File: src/rtl/color_blend_stage_pkg.sv
// Shared definitions for the color blend stage: channel positions, alpha test
// and blend factor codes, and the helpers that decode them.
package color_blend_stage_pkg;

    localparam int COLOR_W     = 32;
    localparam int COLOR_R_POS = 24;
    localparam int COLOR_G_POS = 16;
    localparam int COLOR_B_POS = 8;
    localparam int COLOR_A_POS = 0;

    localparam logic [2:0] ALPHA_NEVER    = 3'd0;
    localparam logic [2:0] ALPHA_LESS     = 3'd1;
    localparam logic [2:0] ALPHA_EQUAL    = 3'd2;
    localparam logic [2:0] ALPHA_LEQUAL   = 3'd3;
    localparam logic [2:0] ALPHA_GREATER  = 3'd4;
    localparam logic [2:0] ALPHA_NOTEQUAL = 3'd5;
    localparam logic [2:0] ALPHA_GEQUAL   = 3'd6;
    localparam logic [2:0] ALPHA_ALWAYS   = 3'd7;

    localparam logic [3:0] BF_ZERO                = 4'd0;
    localparam logic [3:0] BF_ONE                 = 4'd1;
    localparam logic [3:0] BF_SRC_COLOR           = 4'd2;
    localparam logic [3:0] BF_ONE_MINUS_SRC_COLOR = 4'd3;
    localparam logic [3:0] BF_DST_COLOR           = 4'd4;
    localparam logic [3:0] BF_ONE_MINUS_DST_COLOR = 4'd5;
    localparam logic [3:0] BF_SRC_ALPHA           = 4'd6;
    localparam logic [3:0] BF_ONE_MINUS_SRC_ALPHA = 4'd7;
    localparam logic [3:0] BF_DST_ALPHA           = 4'd8;
    localparam logic [3:0] BF_ONE_MINUS_DST_ALPHA = 4'd9;
    localparam logic [3:0] BF_SRC_ALPHA_SATURATE  = 4'd10;

    // Unsigned alpha comparison selected by the alpha function code.
    function automatic logic alpha_test(input logic [2:0] fn,
                                        input logic [7:0] a,
                                        input logic [7:0] aref);
        case (fn)
            ALPHA_NEVER:    return 1'b0;
            ALPHA_LESS:     return a <  aref;
            ALPHA_EQUAL:    return a == aref;
            ALPHA_LEQUAL:   return a <= aref;
            ALPHA_GREATER:  return a >  aref;
            ALPHA_NOTEQUAL: return a != aref;
            ALPHA_GEQUAL:   return a >= aref;
            default:        return 1'b1;
        endcase
    endfunction

    // Per-channel blend factor; unknown codes (11..15) resolve to zero.
    function automatic logic [7:0] blend_factor(input logic [3:0] code,
                                                input logic [7:0] cs,
                                                input logic [7:0] cd,
                                                input logic [7:0] as_v,
                                                input logic [7:0] ad_v,
                                                input logic       is_alpha);
        logic [7:0] sat;
        sat = (as_v < (8'hFF - ad_v)) ? as_v : (8'hFF - ad_v);
        case (code)
            BF_ZERO:                return 8'h00;
            BF_ONE:                 return 8'hFF;
            BF_SRC_COLOR:           return cs;
            BF_ONE_MINUS_SRC_COLOR: return 8'hFF - cs;
            BF_DST_COLOR:           return cd;
            BF_ONE_MINUS_DST_COLOR: return 8'hFF - cd;
            BF_SRC_ALPHA:           return as_v;
            BF_ONE_MINUS_SRC_ALPHA: return 8'hFF - as_v;
            BF_DST_ALPHA:           return ad_v;
            BF_ONE_MINUS_DST_ALPHA: return 8'hFF - ad_v;
            BF_SRC_ALPHA_SATURATE:  return is_alpha ? 8'hFF : sat;
            default:                return 8'h00;
        endcase
    endfunction

endpackage

File: src/rtl/color_blend_stage_if.sv
// Fragment stream into and out of the blend stage.
interface color_blend_stage_if
    import color_blend_stage_pkg::*;
#(
    parameter int TAG_WIDTH = 32
);
    logic                 s_valid;
    logic [TAG_WIDTH-1:0] s_tag;
    logic [COLOR_W-1:0]   s_color;
    logic [COLOR_W-1:0]   s_dst_color;
    logic                 m_valid;
    logic                 m_write;
    logic [TAG_WIDTH-1:0] m_tag;
    logic [COLOR_W-1:0]   m_color;

    modport master (
        output s_valid, s_tag, s_color, s_dst_color,
        input  m_valid, m_write, m_tag, m_color
    );

    modport slave (
        input  s_valid, s_tag, s_color, s_dst_color,
        output m_valid, m_write, m_tag, m_color
    );
endinterface

File: src/rtl/color_blend_stage_mul255.sv
// Registered 8x8 multiply normalized by 255 with round-to-nearest.
module color_mul255 (
    input  logic       clk_i,
    input  logic       ce_i,
    input  logic [7:0] a_i,
    input  logic [7:0] b_i,
    output logic [7:0] p_o
);
    // (t + t>>8) >> 8 with t = a*b + 128 equals round(a*b/255) exactly.
    function automatic logic [7:0] mul_round(input logic [7:0] a, input logic [7:0] b);
        logic [16:0] t;
        logic [16:0] u;
        t = 17'(a) * 17'(b) + 17'd128;
        u = t + (t >> 8);
        return 8'(u >> 8);
    endfunction

    logic [7:0] p_q;

    // Product register; pure datapath, so no reset.
    always_ff @(posedge clk_i) begin
        if (ce_i) p_q <= mul_round(a_i, b_i);
    end

    assign p_o = p_q;
endmodule

File: src/rtl/color_blend_stage.sv
// Alpha test and framebuffer blend: three enabled cycles from s_* to m_*,
// frozen entirely while ce is low.
module color_blend_stage
    import color_blend_stage_pkg::*;
#(
    parameter int SUB_PIXEL_WIDTH = 8,
    parameter int TAG_WIDTH       = 32
)(
    input  logic       aclk,
    input  logic       resetn,
    input  logic       ce,
    color_blend_stage_if.slave bus,
    input  logic [2:0] confAlphaFunc,
    input  logic [7:0] confAlphaRef,
    input  logic       confBlendEnable,
    input  logic [3:0] confSrcFactor,
    input  logic [3:0] confDstFactor
);
    localparam int CW    = SUB_PIXEL_WIDTH;
    localparam int NCH   = 4;
    localparam int A_IDX = COLOR_A_POS / CW;

    // Channel sum clamped to full scale.
    function automatic logic [CW-1:0] sat_add(input logic [CW-1:0] a, input logic [CW-1:0] b);
        logic [CW:0] s;
        s = {1'b0, a} + {1'b0, b};
        return s[CW] ? {CW{1'b1}} : s[CW-1:0];
    endfunction

    logic [NCH-1:0][CW-1:0] src_ch, dst_ch;
    assign src_ch = bus.s_color;
    assign dst_ch = bus.s_dst_color;

    logic                   pass_p1_d;
    logic [NCH-1:0][CW-1:0] sf_p1_d, df_p1_d;

    logic                   vld_p1_q, pass_p1_q;
    logic [TAG_WIDTH-1:0]   tag_p1_q;
    logic [NCH-1:0][CW-1:0] src_p1_q, dst_p1_q, sf_p1_q, df_p1_q;
    logic                   blend_p1_q;

    logic                   vld_p2_q, pass_p2_q;
    logic [TAG_WIDTH-1:0]   tag_p2_q;
    logic [NCH-1:0][CW-1:0] src_p2_q;
    logic                   blend_p2_q;
    logic [NCH-1:0][CW-1:0] s_p2, d_p2;

    logic [NCH-1:0][CW-1:0] m_color_d;
    logic                   m_valid_q, m_write_q;
    logic [TAG_WIDTH-1:0]   m_tag_q;
    logic [NCH-1:0][CW-1:0] m_color_q;

    // Stage 1 decode: alpha test qualified by valid, factors resolved per channel.
    always_comb begin
        pass_p1_d = bus.s_valid & alpha_test(confAlphaFunc, src_ch[A_IDX], confAlphaRef);
        sf_p1_d   = '0;
        df_p1_d   = '0;
        for (int i = 0; i < NCH; i++) begin
            sf_p1_d[i] = blend_factor(confSrcFactor, src_ch[i], dst_ch[i],
                                      src_ch[A_IDX], dst_ch[A_IDX], i == A_IDX);
            df_p1_d[i] = blend_factor(confDstFactor, src_ch[i], dst_ch[i],
                                      src_ch[A_IDX], dst_ch[A_IDX], i == A_IDX);
        end
    end

    // Stage 2 multiplies: source and destination terms for every channel.
    for (genvar i = 0; i < NCH; i++) begin : g_mul
        color_mul255 u_src_mul (
            .clk_i (aclk),
            .ce_i  (ce),
            .a_i   (src_p1_q[i]),
            .b_i   (sf_p1_q[i]),
            .p_o   (s_p2[i])
        );
        color_mul255 u_dst_mul (
            .clk_i (aclk),
            .ce_i  (ce),
            .a_i   (dst_p1_q[i]),
            .b_i   (df_p1_q[i]),
            .p_o   (d_p2[i])
        );
    end

    // Stage 3 sum with saturation, or the untouched source color when bypassed.
    always_comb begin
        m_color_d = src_p2_q;
        if (blend_p2_q) begin
            for (int i = 0; i < NCH; i++) m_color_d[i] = sat_add(s_p2[i], d_p2[i]);
        end
    end

    // Valid/pass chain and output registers; reset discards in-flight fragments.
    always_ff @(posedge aclk or negedge resetn) begin
        if (!resetn) begin
            vld_p1_q  <= 1'b0;
            pass_p1_q <= 1'b0;
            vld_p2_q  <= 1'b0;
            pass_p2_q <= 1'b0;
            m_valid_q <= 1'b0;
            m_write_q <= 1'b0;
            m_tag_q   <= '0;
            m_color_q <= '0;
        end else if (ce) begin
            vld_p1_q  <= bus.s_valid;
            pass_p1_q <= pass_p1_d;
            vld_p2_q  <= vld_p1_q;
            pass_p2_q <= pass_p1_q;
            m_valid_q <= vld_p2_q;
            m_write_q <= pass_p2_q;
            m_tag_q   <= tag_p2_q;
            m_color_q <= m_color_d;
        end
    end

    // Internal datapath registers; contents of invalid slots are don't-care.
    always_ff @(posedge aclk) begin
        if (ce) begin
            tag_p1_q   <= bus.s_tag;
            src_p1_q   <= src_ch;
            dst_p1_q   <= dst_ch;
            sf_p1_q    <= sf_p1_d;
            df_p1_q    <= df_p1_d;
            blend_p1_q <= confBlendEnable;
            tag_p2_q   <= tag_p1_q;
            src_p2_q   <= src_p1_q;
            blend_p2_q <= blend_p1_q;
        end
    end

    assign bus.m_valid = m_valid_q;
    assign bus.m_write = m_write_q;
    assign bus.m_tag   = m_tag_q;
    assign bus.m_color = m_color_q;

endmodule

File: src/flat_wrapper.sv
// flat-port wrapper written by rule: the top's interface ports become plain ports
module color_blend_stage_flat import color_blend_stage_pkg::*;
#(
    parameter int SUB_PIXEL_WIDTH = 8,
    parameter int TAG_WIDTH       = 32
)
  (aclk, resetn, ce, confAlphaFunc, confAlphaRef, confBlendEnable, confSrcFactor, confDstFactor, bus_s_valid, bus_s_tag, bus_s_color, bus_s_dst_color, bus_m_valid, bus_m_write, bus_m_tag, bus_m_color);
  color_blend_stage_if #(.TAG_WIDTH(TAG_WIDTH)) bus_i ();
  input  logic aclk;
  input  logic resetn;
  input  logic ce;
  input  logic [2:0] confAlphaFunc;
  input  logic [7:0] confAlphaRef;
  input  logic confBlendEnable;
  input  logic [3:0] confSrcFactor;
  input  logic [3:0] confDstFactor;
  input wire logic [$bits(bus_i.s_valid)-1:0] bus_s_valid;
  input wire logic [$bits(bus_i.s_tag)-1:0] bus_s_tag;
  input wire logic [$bits(bus_i.s_color)-1:0] bus_s_color;
  input wire logic [$bits(bus_i.s_dst_color)-1:0] bus_s_dst_color;
  output wire logic [$bits(bus_i.m_valid)-1:0] bus_m_valid;
  output wire logic [$bits(bus_i.m_write)-1:0] bus_m_write;
  output wire logic [$bits(bus_i.m_tag)-1:0] bus_m_tag;
  output wire logic [$bits(bus_i.m_color)-1:0] bus_m_color;
  assign bus_i.s_valid = bus_s_valid;
  assign bus_i.s_tag = bus_s_tag;
  assign bus_i.s_color = bus_s_color;
  assign bus_i.s_dst_color = bus_s_dst_color;
  assign bus_m_valid = bus_i.m_valid;
  assign bus_m_write = bus_i.m_write;
  assign bus_m_tag = bus_i.m_tag;
  assign bus_m_color = bus_i.m_color;
  color_blend_stage #(.SUB_PIXEL_WIDTH(SUB_PIXEL_WIDTH), .TAG_WIDTH(TAG_WIDTH)) u_core (.aclk(aclk), .resetn(resetn), .ce(ce), .bus(bus_i), .confAlphaFunc(confAlphaFunc), .confAlphaRef(confAlphaRef), .confBlendEnable(confBlendEnable), .confSrcFactor(confSrcFactor), .confDstFactor(confDstFactor));
endmodule
File: config.mk
export PLATFORM = asap7
export DESIGN_NAME = color_blend_stage_flat
export DESIGN_NICKNAME = d
export VERILOG_FILES = /design/src/rtl/color_blend_stage_pkg.sv /design/src/rtl/color_blend_stage_if.sv /design/src/rtl/color_blend_stage_mul255.sv /design/src/rtl/color_blend_stage.sv /design/src/flat_wrapper.sv
export SDC_FILE = /design/constraint.sdc
export NUM_CORES = 2
export LEC_CHECK = 0
export BUFFER_PORTS_ARGS = -buffer_cell BUFx2_ASAP7_75t_R
export CAP_MARGIN = 20
export CORE_MARGIN = 1.2
export CORE_UTILIZATION = 50
export CORNER = BC
export DETAILED_ROUTE_END_ITERATION = 8
export MAX_ROUTING_LAYER = M5
export PLACE_DENSITY = 0.69
export SKIP_LAST_GASP = 1
export SLEW_MARGIN = 20
export SYNTH_ARGS = -nofsm -noshare
export SYNTH_HDL_FRONTEND = slang
export SYNTH_SLANG_ARGS = --single-unit
File: constraint.sdc
# times in ps, capacitances in fF
create_clock -name aclk -period 850 [get_ports aclk]
set_input_delay 170 -clock aclk [delete_from_list [all_inputs] [get_ports aclk]]
set_output_delay 170 -clock aclk [all_outputs]
set_load 2 [all_outputs]
* Word level (Yosys, flattened, before mapping) *
Index checks and enable logic that the tools add are counted.

cells by class
  bitwise operators = 1
  reduce and logical (&&, ||, !) cells = 11
  multiplexer cells = 15
  equal/unequal tests = 28
  add/sub/neg operators = 28
  multiply operators = 8
  $lt $le $gt $ge = 5

operator list
  cell                   number
  $pmux 8 s10            6
  $add 16x8->17 const B  8
  $add 16x9->16          8
  $mul 8x8->16           8
  $pmux 8 s5             2
  $sub 8x8->8 const A    8
  $mux 8                 5
  $add 8x8->9            4
  $eq 4x3->1 const B     8
  $mux 32                1
  $eq 4x4->1 const B     6
  $reduce_or 2->1        10
  $eq 4x2->1 const B     4
  $lt 8x8->1             2
  $eq 3x3->1 const B     3
  $eq 4x1->1 const B     2
  $eq 8x8->1             1
  $ge 8x8->1             1
  $gt 8x8->1             1
  $le 8x8->1             1
  $ne 8x8->1             1
  $pmux 1 s7             1
  $eq 3x2->1 const B     2
  $eq 3x1->1 const B     1
  other kinds (2)        2

word-level totals
  input bits = 120
  flip-flop bits (word level) = 360
  output and inout bits = 66
  word-level logic and storage cells = 139

* Longest topological paths before layout *
  word-level depth = 4
  mapped depth = 26
  gate-level depth less buffers = 23

* By module *
A second synthesis with hierarchy kept.

second synthesis, totals
  cell total of the unflattened synthesis = 5049
  area, all modules = 613.118 µm²

by module, submodules not included
  module                                        times used  sequential area each (µm²)  cells each  area each (µm²)
  color_blend_stage                             1           92.437                      1826        244.448
  color_mul255 (u_core.g_mul[1].u_src_mul ...)  5           2.333                       428         48.391
  color_mul255 (u_core.g_mul[0].u_dst_mul ...)  3           2.333                       361         42.238

* Worst setup path before layout *
No wires, ideal clock.

  path type = register to register
  from = reg u_core.dst_p1_q[16] (netlist name)
  to = reg u_core.g_mul[2].u_dst_mul.p_q[6]
  clock period less this slack = 652.9 ps
  setup time = 10.1 ps
  stages on the path, launching flop included = 25
  setup slack = 197.1 ps
  path buffers = 1
  data arrival time = 642.8 ps
  data required time = 839.9 ps
  cells stage by stage = DFFHQNx1 > BUFx2 > NOR2x1 > NAND2x1 > INVx1 > FAx1 > INVx1 > OR4x1 > AO211x2 > AND5x1 > INVx1 > FAx1 > INVx1 > FAx1 > OA22x2 > AO211x2 > AOI221x1 > AO32x1 > OA221x2 > OA211x2 > OA31x2 > AO221x1 > OR3x2 > OR3x1 > OA211x2

between the ends
  longest elaborated chain between the ends = 3

RTL lines
  item                    line                            RTL
  start, declared         color_blend_stage.sv:39         logic [NCH-1:0][CW-1:0] src_p1_q, dst_p1_q, sf_p1_q, df_p1_q;
  start signal, assigned  color_blend_stage.sv:120        dst_p1_q <= dst_ch;
  $mul 8x8->16            color_blend_stage_mul255.sv:13  t = 17'(a) * 17'(b) + 17'd128;
  $add 16x8->17           color_blend_stage_mul255.sv:13
  $add 16x9->16           color_blend_stage_mul255.sv:14  u = t + (t >> 8);
  end signal, assigned    color_blend_stage_mul255.sv:22  if (ce_i) p_q <= mul_round(a_i, b_i);
  end, declared           color_blend_stage_mul255.sv:18  logic [7:0] p_q;

No other way between the ends.
A chain may end at the register's enable or synchronous reset.

* Worst setup path after layout *
  from = reg u_core.dst_p1_q[17] (netlist name)
  to = reg u_core.g_mul[2].u_dst_mul.p_q[6]

The elaborated chain is that of the path after synthesis.

==> results.py <==
metrics = {
    "route": {
        "antenna_left": 0,
        "drtIter0Drc": 1190,
        "first_pass_iters": 6,
        "num_vias": 38241,
        "vias_per_cell": 7.71,
        "route.detailed.drc": 0,
        "detail_route.wl_per_cell_um": 2.34,
        "routed_wl_mm": 11.6,
    },
    "sta": {
        "worst_slack_ps": 135,
        "setup_tns_ps": 0,
        "rsz0062_at_grt": "false",
        "max_freq_mhz": 1400,
        "tightest_slew_ps": 245,
        "hold-worst-slack_ps": 35.4,
        "finalMaxSlewViolations": 0,
        "maxSlewHeadroom": 0.233,
        "hold_viol": 0,
        "period_minus_slack_ps": 715,
        "setup_viol": 0,
        "fin_crit_sh": 0.841,
        "fin_skew_ps": 9.17,
    },
    "placement": {
        "dp_slack_ps": 140,
        "dp_cells": 4912,
        "gp_congestion": 0.657,
        "dp_hpwl_mm": 9.12,
        "io_buffer_count": 185,
    },
    "synth": {
        "ys.flop_type": "DFFHQNx1",
        "synth_area_um2": 573,
        "synthAdderAreaFrac": 0.124,
        "syn_inst": 4650,
        "ys_ff_latch": 360,
        "ys_seq_area_frac": 0.194,
        "synthArstFlopShare": 0.194,
        "synth-simple-area-share": 0.219,
        "synth-xor-area-share": 0.149,
        "synth_area_leaders": "DFFHQNx1 15%, XNOR2x2 11%, NOR2x1 9.9%, FAx1 9.4%, DFFASRHQNx1 4.6%",
        "yosys.cell_types.count": 47,
        "netlist.area_leader.share": 0.147,
        "synth_top_area_cell": "DFFHQNx1",
        "synth_compound_area_frac": 0.230,
        "yosysWarnings": 1,
        "synth.avg_cell_area_um2": 0.123,
        "synth_comb_area_leader": "compound AO/OA/AOI/OAI gates",
    },
    "floorplan": {
        "coreArea_um2": 1130,
        "rows": 124,
        "dieArea_um2": 1320,
        "fp.dieW_um": 36.3,
        "die_y_um": 36.3,
        "start_util": 0.507,
        "pin_count": 186,
    },
    "layout": {
        "fin_nets": 5016,
        "final_cells": 4959,
        "diodes": 0,
        "drive_above_1_share": 0.347,
        "syn2layout_area_growth_pct": 2.73,
        "multi_input_area_um2": 414,
        "regArea_um2": 111,
        "n_fill_cell": 5909,
    },
    "hold_path": {
        "hold_start": "u_core.src_p2_q[8]",
        "hp-class": "flop to flop",
        "holdPathStages": 1,
        "holdPathEnd": "u_core.src_p2_q[8]",
    },
    "setup_path": {
        "worstRegToRegCells": 23,
        "arrival_ps": 785,
        "required_ps": 921,
        "cp-start-kind": "flop",
        "rrSetupSlack_ps": 135,
        "r2r-end": "u_core.g_mul[2].u_dst_mul.p_o[6]",
        "cp-end-kind": "flop",
        "timing.rr.start": "u_core.dst_p1_q[17]",
        "cp_max_fo": 14,
        "path_class": "flop to flop",
    },
    "clock_network": {
        "clock_latency_ps": 78,
        "cts-root-buf": "BUFx8",
        "cts_tree": "built",
        "postCtsSetupRepairBufs": 0,
        "ctsResizeCount": 0,
        "htreeDepth": 1,
        "cts.sinks": 360,
        "postCtsHoldBufs": 0,
        "clk_pin_slew_ps": 14,
        "cts-buffers-inserted": 23,
        "clock_path_buffers": 3,
    },
    "global_route": {
        "grt_pass1_vias": 33995,
        "overflow": 0,
        "grt_max_degree": 116,
        "grtUsageTotal": 0.135,
        "grt_pass1_wl_mm": 18.1,
    },
    "power_and_ir_drop": {
        "p_leak_nw": 380,
        "finalPower_mw": 4.33,
        "power_density_nw_per_um2": 7350,
        "peakVddDrop_v": 0.00270,
    },
    "run_status": {
        "outcome": "finished, final reports clean",
    },
    "job": {
        "cap_violations": 0,
    },
}
kinds of logic after synthesis:
group / count (synthesis)
xor gates and xnor gates: 532
buffers and inverters: 875
other: 1
and+or+nand+nor: 1403
AOI/OAI and AO/OA: 1084
DFF: 360
adders and majority gates: 395
metal layers:
layer	track usage	routed length, um	vias up
M7	-	0	-
M6	-	0	0
M5	0.0170	298	0
M4	0.0237	1170	114
M3	0.192	5210	1892
M2	0.276	4940	21634
M1	-	-	14601
critical path: stages, from the launching register on:
cell and delay [ps]:
DFFHQNx1 76, NOR2x1 42, NAND2x1 15, INVx1 11, FAx1 79, INVx1 37
OR3x1 20, AO211x2 22, AND5x1 32, INVx1 12, FAx1 31, INVx1 17
FAx1 29, OA22x2 27, AO211x2 22, AOI221x1 12, AO32x1 35, OA221x2 35
OA211x2 23, OA31x2 19, AO221x1 26, OR3x2 34, OR3x1 22, OA211x2 26
registers in the layout, indices dropped and copies added (netlist names):
register,flops
u_core.src_p2_q,32
u_core.bus.m_write,1
u_core.g_mul.u_src_mul.p_o,32
u_core.df_p1_q,32
u_core.sf_p1_q,32
u_core.blend_p1_q,1
u_core.blend_p2_q,1
u_core.src_p1_q,32
u_core.pass_p2_q,1
u_core.vld_p1_q,1
u_core.bus.m_color,32
u_core.pass_p1_q,1
u_core.g_mul.u_dst_mul.p_o,32
u_core.dst_p1_q,32
u_core.bus.m_tag,32
u_core.tag_p1_q,32
u_core.tag_p2_q,32
u_core.bus.m_valid,1
u_core.vld_p2_q,1
layout by cell type (no fill, tap or decap), drive strengths merged, types with 28 or more instances in the layout:
| master | Yosys | routed |
|---|---|---|
| AND2 | 158 | 158 |
| AND3 | 58 | 58 |
| AO21 | 264 | 264 |
| AO22 | 28 | 28 |
| AO221 | 85 | 85 |
| AOI21 | 107 | 107 |
| AOI22 | 30 | 30 |
| BUF | 315 | 230 |
| DFFASRHQN | 70 | 70 |
| DFFHQN | 290 | 290 |
| FA | 265 | 265 |
| INV | 560 | 566 |
| MAJ | 130 | 130 |
| NAND2 | 145 | 145 |
| NOR2 | 647 | 647 |
| OA21 | 199 | 199 |
| OA211 | 68 | 68 |
| OA22 | 55 | 55 |
| OAI21 | 76 | 76 |
| OAI22 | 62 | 62 |
| OR2 | 162 | 162 |
| OR3 | 138 | 138 |
| OR4 | 50 | 50 |
| TIEHI | 1 | 70 |
| XNOR2 | 381 | 381 |
| XOR2 | 151 | 151 |
synthesized netlist by cell type (28+ instances only):
cell type    count
NOR2x1         647
INVx1          560
XNOR2x2        376
BUFx2          298
DFFHQNx1       290
FAx1           265
AO21x1         264
OA21x2         199
OR2x2          162
AND2x2         158
XOR2x2         151
NAND2x1        145
OR3x1          137
MAJx2          130
AOI21x1        107
AO221x1         85
OAI21x1         76
DFFASRHQNx1     70
OA211x2         68
OAI22x1         62
AND3x1          57
OA22x2          55
OR4x1           50
AOI22x1         30
AO22x1          28
cell type report:
cell class | instances | share of cell area
Timing Repair Buffer | 202 | 0.0277
Sequential cell | 360 | 0.189
Clock buffer | 28 | 0.0125
Tie cell | 70 | 0.00520
Tap cell | 311 | 0.0154
Clock inverter | 14 | 0.00552
Multi-Input combinational cell | 3414 | 0.703
Inverter | 560 | 0.0416
report_power, final:
part	total [mW]	switching [mW]	internal [mW]
clock	0.523	0.264	0.259
combinational	2.79	1.38	1.41
sequential	1.02	0.208	0.811
total	4.33	1.85	2.48
metrics by stage:
step | utilization | area [um^2]
finish | 0.520 | 589
global route | 0.520 | 589
CTS | 0.519 | 588
detailed placement | 0.510 | 577
global placement | 0.510 | 577
floorplan | - | 576
worst max path at each step:
stage / slack (ps) / end / startpoint / cells after the start
6_report: 135 / u_core.g_mul[2].u_dst_mul.p_o[6] / u_core.dst_p1_q[17] / 23
2_1_floorplan: 197 / u_core.g_mul[2].u_dst_mul.p_o[6] / u_core.dst_p1_q[16] / 24
5_1_grt: 112 / u_core.g_mul[2].u_dst_mul.p_o[6] / u_core.dst_p1_q[17] / 23
3_3_place_gp: 148 / u_core.g_mul[2].u_dst_mul.p_o[6] / u_core.dst_p1_q[17] / 23
4_1_cts: 140 / u_core.g_mul[2].u_dst_mul.p_o[6] / u_core.dst_p1_q[17] / 23
3_5_place_dp: 140 / u_core.g_mul[2].u_dst_mul.p_o[6] / u_core.df_p1_q[19] / 23
Note: power is estimated with default switching activity, not from simulation.
